$ cat src/rtl/adder_30_pkg.sv
// adder_30_pkg -- constants and types shared by the adder_30 slice.
//   WIDTH         operand/result width (fixed at 30)
//   PREFIX_LEVELS Kogge-Stone prefix depth, ceil(log2(WIDTH))
//   word_t        one operand/result word
package adder_30_pkg;

    localparam int unsigned WIDTH         = 30;
    localparam int unsigned PREFIX_LEVELS = 5;

    typedef logic [WIDTH-1:0] word_t;

endpackage

$ cat src/rtl/adder_30_pg_cell.sv
// adder_30_pg_cell -- Kogge-Stone prefix operator.
// Merges a higher group (gh, ph) with the adjacent lower group (gl, pl)
// into one wider group (g, p).
//   gh, ph  generate/propagate of the higher-order group
//   gl, pl  generate/propagate of the lower-order group
//   g, p    generate/propagate of the merged group
module adder_30_pg_cell (
    input  logic gh,
    input  logic ph,
    input  logic gl,
    input  logic pl,
    output logic g,
    output logic p
);

    always_comb begin
        g = gh | (ph & gl);
        p = ph & pl;
    end

endmodule

$ cat src/rtl/adder_30.sv
// adder_30 -- registered 30-bit adder, C = (A + B) mod 2^WIDTH.
// Carries come from a Kogge-Stone parallel-prefix network; there is no
// carry-out, no overflow flag and no saturation, so signed and unsigned
// operands give the same bits.
//   clk    rising-edge clock
//   rst_n  asynchronous active-low reset, clears all registers
//   A, B   operands
//   C      registered sum
// Build option ADDER_30_INREG_EN: registers A and B ahead of the prefix
// network (latency 2 instead of 1).
module adder_30 #(
    parameter int unsigned WIDTH = adder_30_pkg::WIDTH
) (
    input  logic             clk,
    input  logic             rst_n,
    input  logic [WIDTH-1:0] A,
    input  logic [WIDTH-1:0] B,
    output logic [WIDTH-1:0] C
);

    import adder_30_pkg::PREFIX_LEVELS;

    logic [WIDTH-1:0] op_a;
    logic [WIDTH-1:0] op_b;

`ifdef ADDER_30_INREG_EN
    logic [WIDTH-1:0] a_d;
    logic [WIDTH-1:0] a_q;
    logic [WIDTH-1:0] b_d;
    logic [WIDTH-1:0] b_q;

    always_comb begin
        a_d = A;
        b_d = B;
    end

    always_ff @(posedge clk or negedge rst_n) begin
        if (!rst_n) begin
            a_q <= '0;
            b_q <= '0;
        end else begin
            a_q <= a_d;
            b_q <= b_d;
        end
    end

    always_comb begin
        op_a = a_q;
        op_b = b_q;
    end
`else
    always_comb begin
        op_a = A;
        op_b = B;
    end
`endif

    // Level 0 holds bitwise generate/propagate; level l merges groups that
    // are 2^(l-1) bits apart. Bits below the span already reach bit 0 and
    // pass through unchanged. After the last level lvl[..].g[i] is the
    // carry out of bit i.
    for (genvar l = 0; l <= PREFIX_LEVELS; l++) begin : lvl
        logic [WIDTH-1:0] g;
        logic [WIDTH-1:0] p;

        if (l == 0) begin : g_init
            always_comb begin
                g = op_a & op_b;
                p = op_a ^ op_b;
            end
        end else begin : g_merge
            localparam int unsigned SPAN = 1 << (l - 1);

            for (genvar i = 0; i < WIDTH; i++) begin : bit_g
                if (i >= SPAN) begin : g_cell
                    adder_30_pg_cell u_cell (
                        .gh (lvl[l-1].g[i]),
                        .ph (lvl[l-1].p[i]),
                        .gl (lvl[l-1].g[i-SPAN]),
                        .pl (lvl[l-1].p[i-SPAN]),
                        .g  (g[i]),
                        .p  (p[i])
                    );
                end else begin : g_pass
                    assign g[i] = lvl[l-1].g[i];
                    assign p[i] = lvl[l-1].p[i];
                end
            end
        end
    end

    // The top carry and the final group propagates have no consumer
    // because the sum wraps.
    logic             carry_out_unused;
    logic [WIDTH-1:0] prop_unused;

    always_comb begin
        carry_out_unused = lvl[PREFIX_LEVELS].g[WIDTH-1];
        prop_unused      = lvl[PREFIX_LEVELS].p;
    end

    logic [WIDTH-1:0] carry;
    logic [WIDTH-1:0] c_d;
    logic [WIDTH-1:0] c_q;

    always_comb begin
        carry = {lvl[PREFIX_LEVELS].g[WIDTH-2:0], 1'b0};
        c_d   = lvl[0].p ^ carry;
    end

    always_ff @(posedge clk or negedge rst_n) begin
        if (!rst_n) begin
            c_q <= '0;
        end else begin
            c_q <= c_d;
        end
    end

    always_comb begin
        C = c_q;
    end

endmodule

$ cat config.mk
export PLATFORM = ihp-sg13g2
export DESIGN_NAME = adder_30
export DESIGN_NICKNAME = d
export VERILOG_FILES = /design/src/rtl/adder_30_pkg.sv /design/src/rtl/adder_30_pg_cell.sv /design/src/rtl/adder_30.sv
export SDC_FILE = /design/constraint.sdc
export NUM_CORES = 1
export LEC_CHECK = 0
export ABC_CLOCK_PERIOD_IN_PS = 1950
export BUFFER_PORTS_ARGS = -buffer_cell sg13g2_buf_2
export CORE_MARGIN = 20
export CORE_UTILIZATION = 45
export CTS_BUF_LIST = sg13g2_buf_4
export DETAILED_ROUTE_END_ITERATION = 8
export GPL_TIMING_DRIVEN = 1
export PLACE_DENSITY = 0.76
export SLEW_MARGIN = 30
export SYNTH_ARGS = -nofsm -noshare
export SYNTH_HDL_FRONTEND = slang
export SYNTH_SLANG_ARGS = --single-unit
$ cat constraint.sdc
create_clock -name clk -period 1.95 [get_ports clk]
set_input_delay 0.2925 -clock clk [delete_from_list [all_inputs] [get_ports clk]]
set_output_delay 0.2925 -clock clk [all_outputs]
set_load 0.005 [all_outputs]
$ cat ihp-sg13g2_excerpts/config.mk
# Some lines of ihp-sg13g2/config.mk
# A value set with ?= is a default, which the design's own settings replace.
export DONT_USE_CELLS += \
sg13g2_lgcp_1 \
sg13g2_sighold \
sg13g2_slgcp_1 \
sg13g2_dfrbp_2
export IO_PLACER_V ?= Metal2
export IO_PLACER_H ?= Metal3
export MIN_ROUTING_LAYER    ?= Metal2
export MAX_ROUTING_LAYER    ?= Metal5
$ cat ihp-sg13g2_excerpts/tech.lef
# Some lines of ihp-sg13g2/lef/sg13g2_tech.lef
LAYER Metal2
  TYPE ROUTING ;
  DIRECTION VERTICAL ;
  PITCH 0.48 ;
  WIDTH 0.20 ;
END Metal2
LAYER Metal3
  TYPE ROUTING ;
  DIRECTION HORIZONTAL ;
  PITCH 0.42 ;
  WIDTH 0.20 ;
END Metal3
LAYER Metal4
  TYPE ROUTING ;
  DIRECTION VERTICAL ;
  PITCH 0.48 ;
  WIDTH 0.20 ;
END Metal4
LAYER Metal5
  TYPE ROUTING ;
  DIRECTION HORIZONTAL ;
  PITCH 0.42 ;
  WIDTH 0.20 ;
END Metal5
# Some lines of ihp-sg13g2/lef/sg13g2_stdcell.lef
SITE CoreSite
  CLASS CORE ;
  SIZE 0.48 BY 3.78 ;
END CoreSite
$ cat ihp-sg13g2_excerpts/setRC.tcl
# Some lines of ihp-sg13g2/setRC.tcl
# Resistance in kohm and capacitance in pF, per um of wire. Final timing uses extracted values instead.
set_layer_rc -layer Metal2 -resistance 2.53519E-03 -capacitance 1.69121E-04
set_layer_rc -layer Metal3 -resistance 1.54329E-03 -capacitance 1.82832E-04
set_layer_rc -layer Metal4 -resistance 6.31424E-04 -capacitance 1.66454E-04
set_layer_rc -layer Metal5 -resistance 6.84051E-04 -capacitance 8.57431E-05
set_wire_rc -signal -resistance 2.07259E-03 -capacitance 1.73072E-04
set_wire_rc -clock -resistance 2.48603E-03 -capacitance 1.44812E-04
$ cat ihp-sg13g2_excerpts/cells.lib
/* An excerpt, not the whole library; the values are those that the flow read. It holds, for a
   selection of cell families, the type with the most instances after synthesis of the first run.
   Some cells of the worst setup path after layout of the first run are included. Some of that
   path's arcs have their delay table, with only the index points near the path's slews and loads.
   Where several tables fit an arc's edges, the slowest sets its delay; tables that set no delay on
   this path are left out. The other tables are samples, cut to their first index points. Other
   cells, attributes and tables are omitted. */
/* ihp-sg13g2/lib/sg13g2_stdcell_typ_1p20V_25C.lib */
library (sg13g2_stdcell_typ_1p20V_25C) {
  delay_model : table_lookup;
  capacitive_load_unit (1,pf);
  leakage_power_unit : "1pW";
  time_unit : "1ns";
  voltage_unit : "1V";
  nom_temperature : 25;
  nom_voltage : 1.2;
  operating_conditions (sg13g2_stdcell_typ_1p20V_25C) {
    process : 1;
    temperature : 25;
    voltage : 1.2;
  }
  lu_table_template (TIMING_DELAY_7x7ds1) {
    variable_1 : input_net_transition;
    variable_2 : total_output_net_capacitance;
  }
  power_lut_template (passive_POWER_7x1ds1) {
    variable_1 : input_transition_time;
  }
  cell (sg13g2_a221oi_1) {
    area : 14.5152;
    pin (Y) {
      direction : "output";
      function : "!((A1*A2)+(B1*B2)+C1)";
      max_capacitance : 0.3;
      timing () {
        related_pin : "A1";
        timing_sense : negative_unate;
        timing_type : combinational;
        when : "(A2 * B1 * !B2 * !C1)";
        cell_rise (TIMING_DELAY_7x7ds1) {
          index_1 ("0.0186, 0.0966, 0.174");
          index_2 ("0.001, 0.0234");
          values ( \
            "0.10679, 0.30735", \
            "0.135137, 0.3378", \
            "0.154811, 0.360753" \
          );
        }
      }
    }
    pin (A1) {
      direction : "input";
      capacitance : 0.00296655;
    }
    pin (A2) {
      direction : "input";
      capacitance : 0.00300247;
    }
    pin (B1) {
      direction : "input";
      capacitance : 0.00292453;
    }
    pin (B2) {
      direction : "input";
      capacitance : 0.00302059;
    }
    pin (C1) {
      direction : "input";
      capacitance : 0.0028559;
    }
  }
  cell (sg13g2_buf_2) {
    area : 9.072;
    pin (X) {
      direction : "output";
      function : "A";
      max_capacitance : 0.6;
      timing () {
        related_pin : "A";
        timing_sense : positive_unate;
        timing_type : combinational;
        cell_fall (TIMING_DELAY_7x7ds1) {
          index_1 ("0.0186, 0.0966");
          index_2 ("0.001, 0.0468, 0.078");
          values ( \
            "0.0610477, 0.122568, 0.157706", \
            "0.0973287, 0.160149, 0.195372" \
          );
        }
      }
    }
    pin (A) {
      direction : "input";
      capacitance : 0.00261926;
    }
  }
  cell (sg13g2_dfrbpq_1) {
    area : 48.9888;
    cell_leakage_power : 510.516;
    pin (Q) {
      direction : "output";
      function : "IQ";
      max_capacitance : 0.3;
    }
    pin (CLK) {
      direction : "input";
      capacitance : 0.00276968;
      internal_power () {
        rise_power (passive_POWER_7x1ds1) {
          index_1 ("0.0186, 0.0966");
          values ( \
            "0.0110468, 0.0106605" \
          );
        }
      }
    }
    pin (D) {
      direction : "input";
      capacitance : 0.00141962;
    }
    pin (RESET_B) {
      direction : "input";
      capacitance : 0.00508666;
    }
    ff (IQ,IQN) {
      clear : "RESET_B'";
      clocked_on : "CLK";
      next_state : "D";
    }
  }
  cell (sg13g2_nand2_1) {
    area : 7.2576;
    cell_leakage_power : 81.2456;
    pin (Y) {
      direction : "output";
      function : "!(A*B)";
      max_capacitance : 0.3;
    }
    pin (A) {
      direction : "input";
      capacitance : 0.00288593;
    }
    pin (B) {
      direction : "input";
      capacitance : 0.00297812;
    }
  }
  cell (sg13g2_nor3_1) {
    area : 9.072;
    pin (Y) {
      direction : "output";
      function : "!(A+B+C)";
      max_capacitance : 0.3;
      timing () {
        related_pin : "A";
        timing_sense : negative_unate;
        timing_type : combinational;
        cell_fall (TIMING_DELAY_7x7ds1) {
          index_1 ("0.174, 0.3294");
          index_2 ("0.001, 0.0234");
          values ( \
            "0.0774816, 0.161785", \
            "0.102843, 0.216692" \
          );
        }
      }
    }
    pin (A) {
      direction : "input";
      capacitance : 0.00301098;
    }
    pin (B) {
      direction : "input";
      capacitance : 0.00302226;
    }
    pin (C) {
      direction : "input";
      capacitance : 0.00289876;
    }
  }
  cell (sg13g2_o21ai_1) {
    area : 9.072;
    cell_leakage_power : 126.64;
    pin (Y) {
      direction : "output";
      function : "!((A1+A2)*B1)";
      max_capacitance : 0.3;
      timing () {
        related_pin : "A2";
        timing_sense : negative_unate;
        timing_type : combinational;
        cell_fall (TIMING_DELAY_7x7ds1) {
          index_1 ("0.0186, 0.0966, 0.174");
          index_2 ("0.001, 0.0234, 0.039");
          values ( \
            "0.0393224, 0.133673, 0.19786", \
            "0.0625656, 0.168741, 0.233757", \
            "0.0752713, 0.197652, 0.26575" \
          );
        }
      }
    }
    pin (A1) {
      direction : "input";
      capacitance : 0.00337155;
    }
    pin (A2) {
      direction : "input";
      capacitance : 0.0033406;
    }
    pin (B1) {
      direction : "input";
      capacitance : 0.00320963;
    }
  }
  cell (sg13g2_or3_2) {
    area : 14.5152;
    pin (X) {
      direction : "output";
      function : "(A+B+C)";
      max_capacitance : 0.6;
      timing () {
        related_pin : "B";
        timing_sense : positive_unate;
        timing_type : combinational;
        cell_rise (TIMING_DELAY_7x7ds1) {
          index_1 ("0.0966, 0.174");
          index_2 ("0.001, 0.0468");
          values ( \
            "0.114122, 0.187619", \
            "0.143737, 0.219537" \
          );
        }
      }
    }
    pin (A) {
      direction : "input";
      capacitance : 0.00258569;
    }
    pin (B) {
      direction : "input";
      capacitance : 0.00252154;
    }
    pin (C) {
      direction : "input";
      capacitance : 0.00239671;
    }
  }
  cell (sg13g2_xnor2_1) {
    area : 14.5152;
    cell_leakage_power : 194.767;
    pin (Y) {
      direction : "output";
      function : "!(A^B)";
      max_capacitance : 0.3;
      timing () {
        related_pin : "A";
        timing_sense : non_unate;
        timing_type : combinational;
        cell_rise (TIMING_DELAY_7x7ds1) {
          index_1 ("0.0186, 0.0966, 0.174");
          index_2 ("0.001, 0.0234, 0.039");
          values ( \
            "0.0543961, 0.186415, 0.276347", \
            "0.0819378, 0.218583, 0.308879", \
            "0.0990472, 0.246367, 0.337443" \
          );
        }
      }
    }
    pin (A) {
      direction : "input";
      capacitance : 0.00562179;
    }
    pin (B) {
      direction : "input";
      capacitance : 0.00508831;
    }
  }
}
Word level (Yosys, flattened, before mapping)
Cells that the tools add are included.
{"block": "word_totals", "regBits": 30, "inputBits": 62, "output_inout_bits": 30, "elab_cells": 318}
{"block": "classes", "bitwise": 317}
{"operator": "1-bit AND", "count": 200}
{"operator": "1-bit OR", "count": 114}
{"operator": "30-bit XOR", "count": 2}
{"operator": "29-bit AND", "count": 1}

Depth between registers and ports, before layout
Gate-level depths: netlist of the first run.
{"block": "logic_depth", "depth_word": 11, "ltp_mapped": 13, "depth_no_buf": 12}

Cells and area by module
Synthesis of the first run repeated with hierarchy kept, for this count alone.
{"block": "unflattened", "hier_cells": 346, "hier_area_um2": 5071.2}
{"mod": "adder_30", "instances": 1, "cells_per_inst": 118, "area_each_um2": 2589.1, "seq_area_each_um2": 1469.7}
{"mod": "adder_30_pg_cell", "instances": 114, "cells_per_inst": 2, "area_each_um2": 21.8, "seq_area_each_um2": 0.0}

Worst setup path before layout of the first run
No wires, ideal clock.
{"block": "synth_path", "kind": "input-to-reg", "startpoint": "input port A[8]", "endpoint": "register c_q[29], in the netlist C[29]", "setup_ps": 135, "arrival_ps": 1860, "t_required_ps": 1815, "setup_slack_ps": -45, "stages": 12, "path_buffers": 0, "cell_sequence": "xnor2_1 or3_2 o21ai_1 a22oi_1 nand4_1 a221oi_1 nor3_1 nor4_1 o21ai_1 nand2_1 a21oi_2 nor4_2"}
{"block": "synth_via", "elab_chain_len": 10, "elab_cells_between_ends": 16, "cone_classes": "bitwise (16)"}
{"element": "from (decl)", "line_no": "adder_30.sv:16", "text": "input logic [WIDTH-1:0] A,"}
{"element": "30-bit XOR", "line_no": "adder_30.sv:69", "text": "p = op_a ^ op_b;"}
{"element": "1-bit AND (on tied branches)", "line_no": "adder_30_pg_cell.sv:17, adder_30_pg_cell.sv:18"}
{"element": "1-bit OR or 1-bit AND (tied branches)", "line_no": "adder_30_pg_cell.sv:17", "text": "g = gh | (ph & gl);"}
{"element": "1-bit OR", "line_no": "adder_30_pg_cell.sv:17"}
{"element": "1-bit AND", "line_no": "adder_30_pg_cell.sv:17"}
{"element": "1-bit OR", "line_no": "adder_30_pg_cell.sv:17"}
{"element": "1-bit OR (*)", "line_no": "adder_30_pg_cell.sv:17"}
{"element": "1-bit AND (*)", "line_no": "adder_30_pg_cell.sv:17"}
{"element": "1-bit OR (*)", "line_no": "adder_30_pg_cell.sv:17"}
{"element": "30-bit XOR (*)", "line_no": "adder_30.sv:108", "text": "c_d = lvl[0].p ^ carry;"}
{"element": "net c_d[29]", "line_no": "adder_30.sv:103", "text": "logic [WIDTH-1:0] c_d;"}
{"element": "to (signal assigned)", "line_no": "adder_30.sv:113", "text": "c_q <= '0;"}
{"element": "to (signal assigned)", "line_no": "adder_30.sv:115", "text": "c_q <= c_d;"}
{"element": "to (decl)", "line_no": "adder_30.sv:104", "text": "logic [WIDTH-1:0] c_q;"}
The timed path passes the listed nets; every way through them passes the cells marked *.

Final worst setup path of the first run
{"block": "layout_path", "startpoint": "input port A[8]", "endpoint": "register c_q[28], in the netlist C[28]"}
{"block": "layout_via", "elab_chain_len": 10, "elab_cells_between_ends": 16, "cone_classes": "bitwise (16)"}
{"element": "29-bit AND", "line_no": "adder_30.sv:68", "text": "g = op_a & op_b;"}
{"element": "1-bit AND", "line_no": "adder_30_pg_cell.sv:17"}
{"element": "1-bit OR", "line_no": "adder_30_pg_cell.sv:17"}
{"element": "1-bit AND", "line_no": "adder_30_pg_cell.sv:17"}
{"element": "1-bit OR (2 in series)", "line_no": "adder_30_pg_cell.sv:17"}
{"element": "1-bit OR (*)", "line_no": "adder_30_pg_cell.sv:17"}
{"element": "1-bit AND (*)", "line_no": "adder_30_pg_cell.sv:17"}
{"element": "1-bit OR (*)", "line_no": "adder_30_pg_cell.sv:17"}
{"element": "30-bit XOR (*)", "line_no": "adder_30.sv:108"}
{"element": "net c_d[28]", "line_no": "adder_30.sv:103"}
Marked as above.

Cells and area after synthesis of the first run, for the excerpt's cell types
{"cell_type": "xnor2_1", "count": 39, "total_area_um2": 566.1}
{"cell_type": "dfrbpq_1", "count": 30, "total_area_um2": 1469.7}
{"cell_type": "o21ai_1", "count": 24, "total_area_um2": 217.7}
{"cell_type": "nand2_1", "count": 21, "total_area_um2": 152.4}
{"cell_type": "nor3_1", "count": 10, "total_area_um2": 90.7}
{"cell_type": "a221oi_1", "count": 5, "total_area_um2": 72.6}
{"cell_type": "or3_2", "count": 1, "total_area_um2": 14.5}
{"cell_type": "types not in the excerpt (20)", "count": 132, "total_area_um2": 1327.9}
{"cell_type": "total", "count": 262, "total_area_um2": 3911.6}

Worst setup path after layout of the first run, arc by arc
Extracted parasitics: loads include the wires, and delays are computed at the effective capacitance, not at the whole load.
{"block": "layout_launch", "kind": "input-to-reg", "port_arrival_ns": 0.2925}
{"cell_type": "buf_2", "arc": "A to X", "edge_in_out": "fall to fall", "wire_delay_in_ns": 0.0000, "input_slew_ns": 0.0001, "fanout": 2, "output_load_pF": 0.0092, "cell_delay_ns": 0.0634}
{"cell_type": "xnor2_1", "arc": "A to Y", "edge_in_out": "fall to rise", "wire_delay_in_ns": 0.0001, "input_slew_ns": 0.0262, "fanout": 2, "output_load_pF": 0.0095, "cell_delay_ns": 0.1071}
{"cell_type": "or3_2", "arc": "B to X", "edge_in_out": "rise to rise", "wire_delay_in_ns": 0.0001, "input_slew_ns": 0.1048, "fanout": 2, "output_load_pF": 0.0142, "cell_delay_ns": 0.1384}
{"cell_type": "buf_1", "arc": "A to X", "edge_in_out": "rise to rise", "wire_delay_in_ns": 0.0002, "input_slew_ns": 0.0438, "fanout": 2, "output_load_pF": 0.0084, "cell_delay_ns": 0.0823}
{"cell_type": "o21ai_1", "arc": "A1 to Y", "edge_in_out": "rise to fall", "wire_delay_in_ns": 0.0000, "input_slew_ns": 0.0436, "fanout": 1, "output_load_pF": 0.0066, "cell_delay_ns": 0.0791}
{"cell_type": "a22oi_1", "arc": "B1 to Y", "edge_in_out": "fall to rise", "wire_delay_in_ns": 0.0001, "input_slew_ns": 0.0608, "fanout": 1, "output_load_pF": 0.0044, "cell_delay_ns": 0.0941}
{"cell_type": "nand4_1", "arc": "A to Y", "edge_in_out": "rise to fall", "wire_delay_in_ns": 0.0000, "input_slew_ns": 0.0809, "fanout": 2, "output_load_pF": 0.0120, "cell_delay_ns": 0.1688}
{"cell_type": "a221oi_1", "arc": "A1 to Y", "edge_in_out": "fall to rise", "wire_delay_in_ns": 0.0002, "input_slew_ns": 0.1655, "fanout": 3, "output_load_pF": 0.0114, "cell_delay_ns": 0.2478}
{"cell_type": "nor3_1", "arc": "A to Y", "edge_in_out": "rise to fall", "wire_delay_in_ns": 0.0001, "input_slew_ns": 0.2025, "fanout": 3, "output_load_pF": 0.0122, "cell_delay_ns": 0.1268}
{"cell_type": "nor4_1", "arc": "A to Y", "edge_in_out": "fall to rise", "wire_delay_in_ns": 0.0001, "input_slew_ns": 0.0859, "fanout": 1, "output_load_pF": 0.0054, "cell_delay_ns": 0.1901}
{"cell_type": "o21ai_1", "arc": "A2 to Y", "edge_in_out": "rise to fall", "wire_delay_in_ns": 0.0000, "input_slew_ns": 0.1518, "fanout": 4, "output_load_pF": 0.0168, "cell_delay_ns": 0.1544}
{"cell_type": "a21oi_1", "arc": "A2 to Y", "edge_in_out": "fall to rise", "wire_delay_in_ns": 0.0003, "input_slew_ns": 0.1233, "fanout": 1, "output_load_pF": 0.0057, "cell_delay_ns": 0.1182}
{"cell_type": "o21ai_1", "arc": "A2 to Y", "edge_in_out": "rise to fall", "wire_delay_in_ns": 0.0000, "input_slew_ns": 0.0798, "fanout": 1, "output_load_pF": 0.0086, "cell_delay_ns": 0.0927}
{"cell_type": "xnor2_1", "arc": "A to Y", "edge_in_out": "fall to fall", "wire_delay_in_ns": 0.0001, "input_slew_ns": 0.0701, "fanout": 1, "output_load_pF": 0.0024, "cell_delay_ns": 0.1008}
{"block": "layout_capture", "arrival_ns": 2.0580, "t_required_ns": 2.0534, "setup_slack_ns": -0.0046}

==> impl_metrics.ini, run 1 <==
[outcome]
outcome = finished with violations
violations = setup timing

[global_routing]
grt_max_degree = 9
grtUsageTotal_pct = 7.152
antenna_found_initial = 0
grt_pass1_wl_um = 13990
grt_pass1_vias = 2341
gr-total-overflow = 0

[timing]
rsz0062_at_grt = true
slew_violations = 0
min_period_ns = 1.955
fin_crit_sh_pct = 100.2
drv_fanout = 0
worst_slew_pin_slew_ns = 0.2341
setup_violations = 1
layout_setup_ws_ns = -0.004560
hold_viol = 0
relSlewSlack_pct = 90.66
fmax_ghz = 0.5116

[flow_run]
maxCapViolCount = 0

[synthesis]
synth_top_area_cell = dfrbpq_1
syn_avg_cell_area_um2 = 14.93
syn-instance-count = 262
yosysTopAreaCellShare_pct = 37.57
syn_area_um2 = 3912
netlist_top_cells_count = xnor2_1, dfrbpq_1, o21ai_1
synthTopCellsByArea = dfrbpq_1, xnor2_1, xor2_1, o21ai_1, a21oi_1
seq_area_frac_synth_pct = 37.57
synth_ff_type = dfrbpq_1
ys_types = 27
synth.most_common_cell = xnor2_1
synth_warnings = 1
synth_seq_cells = 30
synth_nets = 324

[floorplanning]
die_area_um2 = 17750
start_util_pct = 48.57
dieWidth_um = 133.2
row_count = 23
tap_cells = 0
die_y_um = 133.2
io_pins = 92
fp.coreArea_um2 = 8054

[clocking]
htree_levels = 3
cts_max_path_buffers = 2
cts_resized = 0
cts_sinks = 30
clk_pin_slew_ns = 0.04
cts_hold_buf = 0
cts-buffers-inserted = 9
clock-root-buffer = buf_4
cts_tree = built

[min_path]
hold_class = input port to flop
min-delay-start = B[26]

[power]
leakage_uw = 0.1941
powerDensity_nw_per_um2 = 326.3
fin_total_pwr_uw = 1776
ir_drop_mv = 5.365

[worst_setup_path]
path_class = input port to flop
crit_start = A[8]
cpMostUsedCell = o21ai_1
slowest_stage = a221oi_1
worst_path_largest_cell_delay_ns = 0.25
start_kind = input port
crit_fanout = 4
cp_cell_sequence = buf_2, xnor2_1, or3_2, buf_1, o21ai_1, a22oi_1, nand4_1, a221oi_1, nor3_1, nor4_1, o21ai_1, a21oi_1, o21ai_1, xnor2_1
cp.required_ns = 2.05
end_kind = flop
cp.arrival_ns = 2.06

[drt]
drt-metal2-wl_um = 5418
highest_layer = Metal4
drt-pass1-iter-count = 4
drt_iter0_drc = 166
wl_metal4_um = 104
vias = 2312
drc_errors = 0
wirelength_um = 9096
via_per_inst = 5.243
ant_nets = 0
wl_per_cell_um = 20.63
routed-wl-metal3_um = 3573

[final_layout]
utilization_pct = 67.56
drive_above_1_share_pct = 24.49
layout.nets = 503
largest_reg_flops = 30
area_delta_synth_final_pct = 39.10
diodes = 0

[placed_design]
dp_slack_ns = -0.2805
io_buffers = 91
dp_hpwl_um = 7683
globalplace.congestion = 0.5503
==> worst paths after layout <==
check                             endpoint  cells past startpoint
max in group asynchronous  C[23]$_DFF_PN0_                      3
min in group asynchronous   C[8]$_DFF_PN0_                      1
worst min-delay path       C[26]$_DFF_PN0_                      3
worst max-delay path       C[28]$_DFF_PN0_                     14
==> power by group <==
part	internal [uW]	switching (uW)	total (uW)
clock network	171	150	321
registers	982	19.1	1000
logic	235	218	453
==> placed cells by master (no fill, tap or decap), types with 2 or more instances in the layout <==
master / netlist / layout
nand4_1: 4 / 4
a22oi_1: 6 / 6
nor4_1: 4 / 4
a21oi_1: 17 / 17
xnor2_1: 39 / 39
nand3_1: 11 / 11
inv_1: 14 / 16
nor2b_1: 3 / 3
nor3_1: 10 / 10
and2_1: 3 / 3
a221oi_1: 5 / 5
nor2_1: 20 / 20
or2_1: 3 / 3
buf_4: 0 / 9
buf_1: 1 / 76
nand2_1: 21 / 21
o21ai_1: 24 / 24
and3_1: 2 / 2
dfrbpq_1: 30 / 30
nor4_2: 2 / 2
buf_2: 0 / 93
nand2b_1: 7 / 7
a21o_1: 11 / 11
xor2_1: 20 / 20
==> worst max-delay path: cells and delay by family <==
kind	cells	cell delay [ns]
AO/OA/AOI/OAI	6	0.78
XOR/XNOR	2	0.21
buffers and inverters	2	0.14
AND/OR/NAND/NOR	4	0.63
==> per-layer routing <==
metal   vias up  GRT usage (%)
Metal1     1287              -
Metal2      992          19.79
Metal3       33          10.03
Metal4        0        0.05333
Metal5        -              0
==> metrics by stage <==
stage	hold slack, ns	TNS [ns]	std cells	area (um^2)
after floorplan	0.3657	-0.07982	262	3912
after global placement	0.5152	-0.5979	428	5285
after detailed placement	0.5146	-1.172	428	5285
after CTS	0.2840	-0.02393	440	5434
after global routing	0.2802	-0.5369	441	5441
final	0.2932	-0.004560	441	5441
==> timing repair <==
item | 4_1_cts | 5_1_grt
setup buffers | 1 | 1
hold endpoints to repair | 0 | 0
setup endpoints to repair | 4 | 4
pin swaps | 1 | 3
==> layout make-up <==
cell class | instances | area (um^2)
Clock buffer | 9 | 130.6
Clock inverter | 2 | 10.89
Fill cell | 431 | 2613
Inverter | 15 | 87.09
Multi-Input combinational cell | 216 | 2348
Sequential cell | 30 | 1470
Timing Repair Buffer | 169 | 1395
==> cells by family after synthesis <==
kind of cell / synth area share, %
simple gates: 21.15
compound gates: 16.97
xor+xnor: 21.89
flops: 37.57
buf+inv: 2.412
Power figures use the tool's default switching activity.
==> run 2: changes to the inputs <==
--- a/config.mk
+++ b/config.mk
@@ -7,6 +7,7 @@
 export LEC_CHECK = 0
 export ABC_CLOCK_PERIOD_IN_PS = 1950
 export BUFFER_PORTS_ARGS = -buffer_cell sg13g2_buf_2
+export CORE_ASPECT_RATIO = 1.5
 export CORE_MARGIN = 20
 export CORE_UTILIZATION = 45
 export CTS_BUF_LIST = sg13g2_buf_4
==> run 2 against run 1 <==
  * The flow still finishes with violations (setup timing)
  * Combinational power is 6.2% higher
  * Non-clock buffer count is 9 lower
  * First-iteration DRC count is 6.6% higher
  * Sequential power hardly changed
  * Flip-flop and latch count stayed put
  * Total power is 1.3% higher
  * Cell count is 2.0% lower
  * Largest power group unchanged
==> impl_metrics.ini, run 2 (synthesized netlist as in run 1, its figures left out) <==
[clocking]
cts_sinks = 30
cts-buffers-inserted = 9
clock-root-buffer = buf_4
htree_levels = 3
cts_hold_buf = 0
cts_max_path_buffers = 2
clk_pin_slew_ns = 0.04
cts_tree = built

[outcome]
violations = setup timing
outcome = finished with violations

[worst_setup_path]
end_kind = flop
path_class = input port to flop
cp.arrival_ns = 2.10
crit_fanout = 4
cp.required_ns = 2.02
start_kind = input port

[floorplanning]
die_y_um = 154.2
row_count = 29
start_util_pct = 47.05
tap_cells = 0
die_area_um2 = 17910
dieWidth_um = 116.1
fp.coreArea_um2 = 8314
io_pins = 92

[timing]
fin_crit_sh_pct = 104.0
setup_violations = 3
fmax_ghz = 0.4931
min_period_ns = 2.028
drv_fanout = 0
hold_viol = 0
layout_setup_ws_ns = -0.07803
rsz0062_at_grt = true
slew_violations = 0
worst_slew_pin_slew_ns = 0.3209
relSlewSlack_pct = 87.20

[final_layout]
layout_commonest_cell = buf_2
largest_reg_flops = 30
diodes = 0
multi_input_area_um2 = 2400
drive_above_1_share_pct = 27.78
fillers = 433
regArea_um2 = 1470
layout.nets = 494
area_delta_synth_final_pct = 43.65
final_cell_mix = buf_2, buf_1, xnor2_1

[power]
fin_total_pwr_uw = 1799
powerDensity_nw_per_um2 = 320.2
ir_drop_mv = 3.702
leakage_uw = 0.2060

[drt]
wirelength_um = 9427
via_per_inst = 5.463
drc_errors = 0
vias = 2360
ant_nets = 0
wl_metal4_um = 407
drt_iter0_drc = 177
drt-metal2-wl_um = 5543
routed-wl-metal3_um = 3476
wl_per_cell_um = 21.82
drt-pass1-iter-count = 4

[flow_run]
maxCapViolCount = 0

[global_routing]
grt.busiest_layer = Metal2
grtUsagemetal4_pct = 0
gr-total-overflow = 0
grt_max_degree = 9
grt_pass1_wl_um = 13590
grt_pass1_vias = 2181
antenna_found_initial = 0
grtUsageTotal_pct = 6.949
grt_use_metal2_pct = 20.48
grt_util_metal3_pct = 8.915

[placed_design]
globalplace.congestion = 0.5628
dp_hpwl_um = 7727
dp_slack_ns = -0.2181
io_buffers = 91

[min_path]
hold_class = input port to async pin
run 2: cell types whose count changed in the layout (fill, tap and decap cells not counted), sizes merged:
| cell | change |
|---|---|
| buf | -9 |
run 2: final cells by class:
cell class | instances | share of cell area [%]
clock buffers | 9 | 2.325
clock inverters | 2 | 0.1937
inverters | 15 | 1.550
multi-input cells | 216 | 42.72
flip-flops and latches | 30 | 26.15
repair buffers | 160 | 27.06
run 2: repair_timing:
action                                  4_1_cts  5_1_grt
setup buffers                                 0        6
resized for setup                             0       22
endpoints found under the setup margin        0        4
run 2: report_power, final:
group / switching [uW] / total (uW) / internal, uW
registers: 19.2 / 1000 / 982
logic: 225 / 481 / 257
clock network: 145 / 316 / 171
run 2: worst paths after layout:
check | from | to | slack (ns) | cells after the start
worst max-delay path | A[11] | C[29]$_DFF_PN0_ | -0.08 | 15
worst min-delay path | rst_n | C[7]$_DFF_PN0_ | 0.30 | 1
max in group asynchronous | rst_n | C[26]$_DFF_PN0_ | 1.22 | 3
min in group clk | B[0] | C[0]$_DFF_PN0_ | 0.30 | 3
run 2: routing by layer:
layer | share of wire, % | up-vias
Metal4 | 4.3 | 0
Metal1 | - | 1271
Metal5 | 0 | -
Metal3 | 37 | 72
Metal2 | 59 | 1017
run 2: metrics by stage:
stage               hold slack (ns)  instances  area, um^2  util [%]  TNS (ns)
global placement             0.5142        416        5200     62.55   -0.3565
CTS                          0.2919        427        5342     64.25         0
finish                       0.3023        432        5619     67.59   -0.1589
detailed placement           0.5152        416        5200     62.55   -0.8807
floorplan                    0.3657        262        3912         -  -0.07982
global route                 0.2966        432        5619     67.59   -0.7245
run 2: worst max-delay path: stages:
cell and delay, ns:
buf_8 0.05, xor2_1 0.16, nand2b_1 0.13, nor4_2 0.16
nand4_1 0.13, nand4_1 0.09, a221oi_1 0.12, buf_2 0.13
buf_8 0.08, o21ai_1 0.09, nand4_1 0.17, o21ai_1 0.13
buf_1 0.12, a22oi_1 0.08, nor4_2 0.16
==> run 3: changes to the inputs <==
--- a/config.mk
+++ b/config.mk
@@ -10,11 +10,13 @@
 export CORE_ASPECT_RATIO = 1.5
 export CORE_MARGIN = 20
 export CORE_UTILIZATION = 45
-export CTS_BUF_LIST = sg13g2_buf_4
+export CTS_BUF_LIST = sg13g2_buf_2
 export DETAILED_ROUTE_END_ITERATION = 8
 export GPL_TIMING_DRIVEN = 1
-export PLACE_DENSITY = 0.76
+export PLACE_DENSITY = 0.73
+export SKIP_CTS_REPAIR_TIMING = 1
 export SLEW_MARGIN = 30
 export SYNTH_ARGS = -nofsm -noshare
 export SYNTH_HDL_FRONTEND = slang
+export SYNTH_HIERARCHICAL = 1
 export SYNTH_SLANG_ARGS = --single-unit
==> run 3 against run 2 <==
  * The run now ends clean
  * Setup slack gained 0.68 ns
  * Area after synthesis grew 23%
  * Maximum frequency grew 51%
  * Non-clock buffer count shrank 65
  * Cell count shrank 1.9%
  * Core utilization shrank 11 points
  * Critical path depth shrank 6
  * Critical endpoint unchanged
==> impl_metrics.ini, run 3 <==
[floorplanning]
die_y_um = 166.7
row_count = 32
fp.coreArea_um2 = 10160
tap_cells = 0
dieWidth_um = 124.5
io_pins = 92
die_area_um2 = 20750
start_util_pct = 47.41

[clocking]
cts_tree = built
cts_sinks = 30
clock-root-buffer = buf_2
cts_max_path_buffers = 2
cts-buffers-inserted = 9
htree_levels = 3
clk_pin_slew_ns = 0.05

[final_layout]
fin_cells = 424
layout.nets = 486
final_cell_mix = and2_1, a21o_1, buf_2
drive_above_1_share_pct = 23.82
layout_commonest_cell = and2_1
diodes = 0
area_delta_synth_final_pct = 19.70
largest_reg_flops = 30
design_area_um2 = 5766

[global_routing]
grt_use_metal2_pct = 18.47
antenna_found_initial = 0
grt_pass1_vias = 2597
grt_max_degree = 9
gr-total-overflow = 0
grt_pass1_wl_um = 16630
grt.busiest_layer = Metal2
grtUsageTotal_pct = 7.330
grtUsagemetal4_pct = 0.1334
grt_util_metal3_pct = 11.54

[power]
swShare_pct = 23.27
leakage_uw = 0.2980
p_comb_share_pct = 30.5
powerDensity_nw_per_um2 = 307.6
ir_drop_mv = 2.153
p_sw_uw = 412.7
internal_power_uw = 1361
seqPwrFrac_pct = 56.6
fin_total_pwr_uw = 1774
p_clk_share_pct = 12.8

[drt]
via_per_inst = 5.943
drt-pass1-iter-count = 4
drc_errors = 0
ant_nets = 0
wirelength_um = 11250
drt_iter0_drc = 101
wl_per_cell_um = 26.53
vias = 2520

[flow_run]
maxCapViolCount = 0

[worst_setup_path]
cp.arrival_ns = 1.45
path_class = input port to flop
critical_path.top_delay_family = XOR/XNOR gates
crit_fanout = 4
crit_start = A[4]
cp.required_ns = 2.06
cp_cell_sequence = buf_2, xor2_1, and2_1, and2_1, a21o_1, a21o_1, a21o_1, xnor2_1, xnor2_1
cp.depth = 9
cp.buffers_inverters = 1
worst_path_largest_cell_delay_ns = 0.22
cpMostUsedCell = a21o_1
end_kind = flop
critPathCapture = C[29]$_DFF_PN0_
start_kind = input port
slowest_stage = xor2_1

[synthesis]
syn-instance-count = 318
synth_nets = 380
synth_warnings = 117
syn_area_um2 = 4817
syn_avg_cell_area_um2 = 15.15

[timing]
drv_fanout = 0
tns_ns = 0
min_period_ns = 1.345
worst_slew_pin_slew_ns = 0.2477
hold_viol = 0
relSlewSlack_pct = 90.12
fin_crit_sh_pct = 68.98
slew_violations = 0
rsz0062_at_grt = false
fmax_ghz = 0.7434
setup_violations = 0

[min_path]
min-delay-start = B[29]
hold_class = input port to flop

[placed_design]
io_buffers = 91
globalplace.congestion = 0.5875
dpl-instance-area_um2 = 5674
dp_hpwl_um = 9902
placed_cells = 413

[outcome]
outcome = finished clean
[run 3: final cells by class]
class | instances | area (um^2)
clock buffer | 9 | 81.65
clock inverter | 2 | 10.89
fill | 616 | 4394
multi-input combinational | 288 | 3348
sequential | 30 | 1470
timing repair buffer | 95 | 856.4
[run 3: routing by layer]
metal	wire length [um]	share of wire, %
Metal5	0	0
Metal4	307	2.7
Metal3	4898	44
Metal2	6044	54
[run 3: how the worst min path moves through the flow]
| stage | end | slack [ns] | cells past startpoint |
|---|---|---|---|
| after global routing | C[29]$_DFF_PN0_ | 0.18 | 2 |
| after detailed placement | C[29]$_DFF_PN0_ | 0.44 | 2 |
| after global placement | C[0]$_DFF_PN0_ | 0.44 | 2 |
| after floorplan | C[0]$_DFF_PN0_ | 0.37 | 1 |
| after CTS | C[29]$_DFF_PN0_ | 0.18 | 2 |
| final | C[29]$_DFF_PN0_ | 0.21 | 2 |
[run 3: stage by stage]
step	utilization [%]	hold slack, ns	worst slack, ns
after global placement	55.84	0.4409	0.3933
after floorplan	-	0.3657	0.6023
final	56.75	0.2065	0.6049
after global routing	56.75	0.1752	0.5921
after CTS	56.75	0.1845	0.6420
after detailed placement	55.84	0.4448	0.3942
[run 3: power groups by stage]
stage	Clock (uW)	Combinational (uW)	Sequential, uW
6_report	228	542	1000
5_1_grt	266	593	1010
4_1_cts	241	550	1010
3_5_place_dp	0	548	1020
3_3_place_gp	0	546	1010
2_1_floorplan	0	298	1020
